===== src/rtl/rx_bit_sequencer.sv =====
// Receive-path control FSM: times bit centres after a start edge, strobes data bits, checks stop bit.
// Optional even-parity bit between data and stop enabled by defining RX_PARITY_EN.
module rx_bit_sequencer #(
  parameter int unsigned CLKS_PER_BIT = 10,
  parameter int unsigned DATA_BITS    = 8,
  parameter int unsigned CNT_BITS     = 4
) (
  input  logic clk,
  input  logic n_rst,
  input  logic start_bit_detected,
  input  logic serial_in,
  input  logic rx_abort,
  output logic shift_strobe,
  output logic load_buffer,
  output logic framing_error,
  output logic parity_error,
  output logic busy
);

  typedef enum logic [2:0] {
    S_IDLE,
    S_START,
    S_DATA,
`ifdef RX_PARITY_EN
    S_PARITY,
`endif
    S_STOP,
    S_CHECK
  } state_t;

`ifdef RX_PARITY_EN
  localparam state_t AFTER_DATA = S_PARITY;
  localparam int unsigned BIT_LIMIT = DATA_BITS + 2;
`else
  localparam state_t AFTER_DATA = S_STOP;
  localparam int unsigned BIT_LIMIT = DATA_BITS + 1;
`endif

  localparam logic [CNT_BITS-1:0] ONE       = CNT_BITS'(1);
  localparam logic [CNT_BITS-1:0] CLK_TOP   = CNT_BITS'(CLKS_PER_BIT);
  localparam logic [CNT_BITS-1:0] HALF_M1   = CNT_BITS'(CLKS_PER_BIT / 2 - 1);
  localparam logic [CNT_BITS-1:0] LAST_DATA = CNT_BITS'(DATA_BITS - 1);
  localparam logic [CNT_BITS-1:0] BIT_MAX   = CNT_BITS'(BIT_LIMIT);

  state_t              state_q, state_d;
  logic [CNT_BITS-1:0] clk_cnt_q, clk_cnt_d;
  logic [CNT_BITS-1:0] bit_cnt_q, bit_cnt_d;
  logic                fe_q, fe_d;
  logic                tick;
  logic [CNT_BITS-1:0] clk_inc;
`ifdef RX_PARITY_EN
  logic                par_q, par_d;
  logic                pe_q, pe_d;
`endif

  always_ff @(posedge clk or negedge n_rst) begin
    if (!n_rst) begin
      state_q   <= S_IDLE;
      clk_cnt_q <= '0;
      bit_cnt_q <= '0;
      fe_q      <= 1'b0;
`ifdef RX_PARITY_EN
      par_q     <= 1'b0;
      pe_q      <= 1'b0;
`endif
    end else begin
      state_q   <= state_d;
      clk_cnt_q <= clk_cnt_d;
      bit_cnt_q <= bit_cnt_d;
      fe_q      <= fe_d;
`ifdef RX_PARITY_EN
      par_q     <= par_d;
      pe_q      <= pe_d;
`endif
    end
  end

  assign tick    = (clk_cnt_q == CLK_TOP);
  assign clk_inc = tick ? ONE : clk_cnt_q + ONE;

  always_comb begin
    state_d      = state_q;
    clk_cnt_d    = clk_cnt_q;
    bit_cnt_d    = bit_cnt_q;
    fe_d         = fe_q;
    shift_strobe = 1'b0;
    load_buffer  = 1'b0;
`ifdef RX_PARITY_EN
    par_d        = par_q;
    pe_d         = pe_q;
`endif
    unique case (state_q)
      S_IDLE: begin
        clk_cnt_d = '0;
        bit_cnt_d = '0;
        if (start_bit_detected) begin
          state_d = S_START;
          fe_d    = 1'b0;
`ifdef RX_PARITY_EN
          par_d   = 1'b0;
          pe_d    = 1'b0;
`endif
        end
      end
      // One full period for the start bit, then half a period into data bit 0;
      // bit_cnt==1 marks the second pass. The counter is re-phased to 1 at the strobe.
      S_START: begin
        clk_cnt_d = clk_inc;
        if (tick) bit_cnt_d = bit_cnt_q + ONE;
        if (bit_cnt_q == ONE && clk_cnt_q == HALF_M1) begin
          shift_strobe = 1'b1;
          clk_cnt_d    = ONE;
`ifdef RX_PARITY_EN
          par_d        = par_q ^ serial_in;
`endif
          state_d      = (DATA_BITS == 1) ? AFTER_DATA : S_DATA;
        end
      end
      S_DATA: begin
        clk_cnt_d = clk_inc;
        if (tick) begin
          shift_strobe = 1'b1;
          bit_cnt_d    = bit_cnt_q + ONE;
`ifdef RX_PARITY_EN
          par_d        = par_q ^ serial_in;
`endif
          if (bit_cnt_q == LAST_DATA) state_d = AFTER_DATA;
        end
      end
`ifdef RX_PARITY_EN
      S_PARITY: begin
        clk_cnt_d = clk_inc;
        if (tick) begin
          bit_cnt_d = bit_cnt_q + ONE;
          par_d     = par_q ^ serial_in;
          state_d   = S_STOP;
        end
      end
`endif
      // Flags are registered at the stop sample so they are visible in CHECK.
      S_STOP: begin
        clk_cnt_d = clk_inc;
        if (tick) begin
          bit_cnt_d = bit_cnt_q + ONE;
          fe_d      = fe_q | ~serial_in;
`ifdef RX_PARITY_EN
          pe_d      = pe_q | par_q;
`endif
          state_d   = S_CHECK;
        end
      end
      S_CHECK: begin
`ifdef RX_PARITY_EN
        load_buffer = ~fe_q & ~pe_q;
`else
        load_buffer = ~fe_q;
`endif
        clk_cnt_d = '0;
        bit_cnt_d = '0;
        state_d   = S_IDLE;
      end
      default: begin
        clk_cnt_d = '0;
        bit_cnt_d = '0;
        state_d   = S_IDLE;
      end
    endcase

    if (state_q != S_IDLE && (rx_abort || bit_cnt_q > BIT_MAX)) begin
      state_d      = S_IDLE;
      clk_cnt_d    = '0;
      bit_cnt_d    = '0;
      fe_d         = fe_q;
      shift_strobe = 1'b0;
      load_buffer  = 1'b0;
`ifdef RX_PARITY_EN
      par_d        = par_q;
      pe_d         = pe_q;
`endif
    end
  end

  assign busy          = (state_q != S_IDLE);
  assign framing_error = fe_q;
`ifdef RX_PARITY_EN
  assign parity_error  = pe_q;
`else
  assign parity_error  = 1'b0;
`endif

endmodule


===== config.mk =====
export PLATFORM = ihp-sg13g2
export DESIGN_NAME = rx_bit_sequencer
export DESIGN_NICKNAME = d
export VERILOG_FILES = /design/src/rtl/rx_bit_sequencer.sv
export SDC_FILE = /design/constraint.sdc
export NUM_CORES = 1
export LEC_CHECK = 0
export ABC_AREA = 0
export BUFFER_PORTS_ARGS = -buffer_cell sg13g2_buf_2
export CAP_MARGIN = 20
export CORE_AREA = 17 17 80 83
export CTS_CLUSTER_SIZE = 4
export DETAILED_ROUTE_END_ITERATION = 6
export DIE_AREA = 0 0 97 100
export PLACE_DENSITY = 0.56
export SYNTH_ARGS = -nofsm -noshare
export SYNTH_HDL_FRONTEND = slang
export SYNTH_SLANG_ARGS = --single-unit

===== constraint.sdc =====
create_clock -name clk -period 0.8 [get_ports clk]
set_input_delay 0.12 -clock clk [delete_from_list [all_inputs] [get_ports clk]]
set_output_delay 0.12 -clock clk [all_outputs]
set_load 0.05 [all_outputs]

; ---- Word level (Yosys, flattened, before mapping)
; Cells that the tools add are included.
[word_totals]
reg_bits = 12
in_bits = 5
word_cells = 60
[classes]
n_lt_le_gt_ge = 1
bitwise_logic = 4
n_eq_ne = 16
addsub = 2
muxes = 23
n_reduce_logical = 10
[ops]
columns = op, count
row1 = 4-bit two-way mux, 6
row2 = 3-bit two-way mux, 6
row3 = 3-bit != test (second input constant), 5
row4 = 3-bit one-hot mux with 4 select lines, 1
row5 = 4-bit by 1-bit adder with 4-bit output (second input constant), 2
row6 = 4-bit by 3-bit == test with 1-bit output (second input constant), 2
row7 = 4-bit one-hot mux with 2 select lines, 1
row8 = 1-bit two-way mux, 7
row9 = 3-bit by 2-bit == test with 1-bit output (second input constant), 2
row10 = 5-bit AND reduction, 1
row11 = 4-bit by 1-bit == test with 1-bit output (second input constant), 1
row12 = 4-bit == test (second input constant), 1
row13 = 4-bit > comparator (second input constant), 1
row14 = 2-bit != test (second input constant), 2
row15 = 1-bit one-hot mux with 2 select lines, 2
row16 = 4-bit AND reduction, 1
row17 = 3-bit by 1-bit == test with 1-bit output (second input constant), 1
row18 = 3-bit == test (second input constant), 1
row19 = 3-bit zero test, 1
row20 = 3-bit by 1-bit != test with 1-bit output (second input constant), 1
row21 = 1-bit inverter, 3
row22 = 3-bit nonzero test, 1
row23 = 3-bit OR reduction, 1
row24 = 1-bit logical AND, 2
row25 = 4 further kinds, 4

; ---- Depth between registers and ports, before layout
[depth]
word_depth = 5
depth_mapped = 5
ltp_nobuf = 4

; ---- Worst setup path after synthesis
; OpenSTA, ideal clock, no wires.
[synth_path]
kind = register to output
from = register bit_cnt_q[2]
to = output load_buffer
path_stages_with_launch = 4
t_arrival_ns = 1.143
path_slack_ns = -0.463
path_cell_list = dfrbpq_1 > o21ai_1 > nand2_1 > nor4_1
[synth_via]
elab_chain_cells = 4
[synth_lines]
columns = element, line
row1 = "start, declared", 47  ; logic [CNT_BITS-1:0] bit_cnt_q, bit_cnt_d;
row2 = "start signal, assigned", 69  ; bit_cnt_q <= bit_cnt_d;
row3 = 4-bit > comparator, 169  ; if (state_q != S_IDLE && (rx_abort || bit_cnt_q > BIT_MAX)) begin
row4 = 1-bit logical OR, 169
row5 = 1-bit logical AND, 169
row6 = 1-bit two-way mux, 169
row7 = "end, declared", 14  ; output logic load_buffer,
; No other way between the ends.

; ---- Worst setup path in the final report
[layout_path]
from = register bit_cnt_q[2]
to = output shift_strobe
[layout_via]
elab_chain_cells = 5
[layout_lines]
columns = element, line
row1 = 4-bit by 1-bit == test with 1-bit output, 110  ; if (bit_cnt_q == ONE && clk_cnt_q == HALF_M1) begin
row2 = 1-bit logical AND, 110
row3 = 1-bit two-way mux, 110
row4 = 1-bit one-hot mux with 2 select lines, 92  ; unique case (state_q)
row5 = 1-bit two-way mux (*), 169
row6 = "end, declared", 13  ; output logic shift_strobe,
; Every way passes the cells marked *; elsewhere a longest branch is shown, timed or not.

==> results.toml <==
[worst_setup_path]
cp_slowest_cell = "dfrbpq_2"
critical_path_buf_inv_count = 1
required_ps = 680
cp-end-kind = "primary output"
cp_max_fo = 4
cp_slowest_stage_delay_ps = 210
crit_type = "register to primary output"
critical-path-top-delay-family = "simple AND/OR/NAND/NOR gates"
crit_arrival_ps = 940
cp-startpoint = "bit_cnt_q[2]"
startpoint_type = "register"
crit_chain = "or2_1, nor4_2, a22oi_1, nor2_2, buf_8"
r2r-start = "bit_cnt_q[1]"

[clocking]
clkTransAtPathRegs_ps = 80
cts-htree-levels = 1
cts_buffer_depth = 2
clockRootBuffer = "buf_2"
clk_latency_ps = 180
cts_tree = "built"
cts_made_buffers = 3
cts.sinks = 12

[power]
p_int_mw = 1.00
clkPwrFrac = 0.182
p_sw_frac = 0.201
leakage_nw = 124
power.total_mw = 1.26
power.switching_uw = 253
p_seq_frac = 0.662
irDropWorstVdd_mv = 6.86
comb_power_share = 0.156
p_per_area_nw_per_um2 = 676

[global_route]
top_usage_layer = "Metal2"
grt_usage = 0.0428
grt_pass1_vias = 743
grt_overflow = 0
use_metal2 = 0.127
grtUsagemetal3 = 0.0551
grt_pass1_wl_mm = 4.36
gr-usage-metal4 = 0
grt_start_max_net_pins = 9
grt_antenna_before_repair = 0

[routing]
antenna_left = 0
vias = 733
drt-pass1-iter-count = 4
wl_mm = 2.73
vias_per_cell = 5.27
post_drt_wl_per_cell_um = 19.6
drc = 0
drt_iter0_markers = 33

[finish]
final_common_cell = "buf_1"
fillCellCount = 251
area_delta_synth_final_pct = 44.6
layout_common_cells = "buf_1 (36), buf_2 (12), nor2_2 (9)"
antenna_cells = 0
multi_input_area_um2 = 693
design_area_um2 = 1860
seq_area_um2 = 599
nets = 145
drive_gt1_frac = 0.309

[sta]
worst_slack_ps = -262
worst_pin_slew_ps = 180
setup_viol = 15
min_period_over_period = 1.33
drv_fanout = 0
min_period_ps = 1060
finalMaxSlewViolations = 0
clock-skew-final_ps = 7.99
max_freq_mhz = 941
fin_setup_tns_ps = -2310
hold_viol_final = 0
slew_headroom = 0.928
rsz0062_at_grt = "true"

[logic_synthesis]
synth.distinct_cells = 27
syn_area_per_cell_um2 = 15.0
yosysWarnings = 1
synth_compound_area_frac = 0.107
netlist_instances = 86
syn_area_um2 = 1290
synth_comb_area_leader = "simple AND/OR/NAND/NOR gates"
yosysSeqAreaShare = 0.457
synthSimpleGateAreaFrac = 0.323
synth_nets = 91
synthXorXnorAreaFrac = 0.0564
synth_mux_area_frac = 0
synth-seq-cells = 12

[die]
core-area_um2 = 3770
well_tap_count = 0
die_area_um2 = 9700
fp.dieW_um = 97
num_io_pins = 10
initial_core_util = 0.341
die_h_um = 100
placementRows = 16

[outcome]
status = "finished with violations"
failed_checks = "setup timing"

[placed_design]
gp_congestion = 0.460
place_area_um2 = 1650
port_buffers = 8
hpwl_mm = 1.96
pre_cts_slack_ps = -126

[job]
cap_viol_max_count = 0

[worst_hold_path]
min_from = "serial_in"
hold_path_class = "input port to register"
==> power by group through the flow <==
stage          logic, mW  clock network (mW)  registers, mW
6_report           0.196               0.229          0.832
4_1_cts            0.176               0.234          0.832
3_5_place_dp       0.167                   0          0.849
3_3_place_gp       0.167                   0          0.850
2_1_floorplan     0.0917                   0          0.850
5_1_grt            0.215               0.258          0.832
==> sequential cells by signal, indices dropped and copies added, names as in the netlist <==
name	cells
bit_cnt_q	4
framing_error	1
state_q	3
clk_cnt_q	4
==> Yosys cell counts <==
cell type	count	area, µm²
a21o_1	2	25.4
nor3_1	3	27.2
and2_1	1	9.07
xnor2_1	5	72.6
or4_1	1	14.5
nand2_2	1	10.9
nor4_1	1	10.9
o21ai_1	6	54.4
nor3_2	1	16.3
dfrbpq_1	12	588
nand3_1	2	18.1
and3_1	2	25.4
a22oi_1	2	21.7
nor2b_1	1	9.07
nor4_2	1	21.8
buf_1	1	7.26
and4_1	1	14.5
nand3b_1	2	25.4
nor2_1	11	79.8
inv_1	8	43.5
or2_1	2	18.1
nand4_1	1	10.9
nand2_1	8	58.1
a21oi_1	4	36.3
buf_4	1	14.5
tielo	1	7.26
nand2b_1	5	45.4
==> cell families after synthesis <==
family          after synthesis
other cells                   1
buf+inv                      10
flops                        12
compound gates               14
xor+xnor                      5
simple gates                 44
==> worst min-delay path: cells and delay by family <==
family	cells	cell delay, ps
AO/OA/AOI/OAI	1	50
buffers and inverters	2	80
AND/OR/NAND/NOR	1	50
==> routing by layer <==
metal,part of all wire,wire (µm)
Metal4,0.050,136
Metal2,0.58,1580
Metal3,0.37,1010
Metal5,0,0
==> cell type report <==
cell class / count / area share
multi-input combinational: 63 / 0.373
tie: 1 / 0.00390
inverter: 8 / 0.0234
sequential: 12 / 0.322
timing repair buffer: 51 / 0.260
clock buffer: 4 / 0.0185
==> final timing paths <==
check | end | slack, ps | cells after the start
max | shift_strobe | -260 | 5
min | framing_error | 140 | 4
max reg2reg | clk_cnt_q[1] | -190 | 6
min reg2reg | framing_error | 330 | 2
max in group asynchronous | bit_cnt_q[3] | 440 | 2
min in group asynchronous | clk_cnt_q[2] | 200 | 1
==> stage by stage <==
| stage | std cells | util | hold slack, ps |
|---|---|---|---|
| final | 139 | 0.493 | 140 |
| after global routing | 139 | 0.493 | 135 |
| after CTS | 137 | 0.472 | 147 |
| after detailed placement | 126 | 0.437 | 317 |
| after global placement | 126 | 0.437 | 307 |
| after floorplan | 86 | - | 217 |
==> timing repair <==
item,in CTS,in global routing
setup buffers,16,6
hold buffers,0,0
pin swaps,15,12
gates resized for setup,10,12
endpoints found under the setup margin,15,15
(Power assumes the default switching activity.)
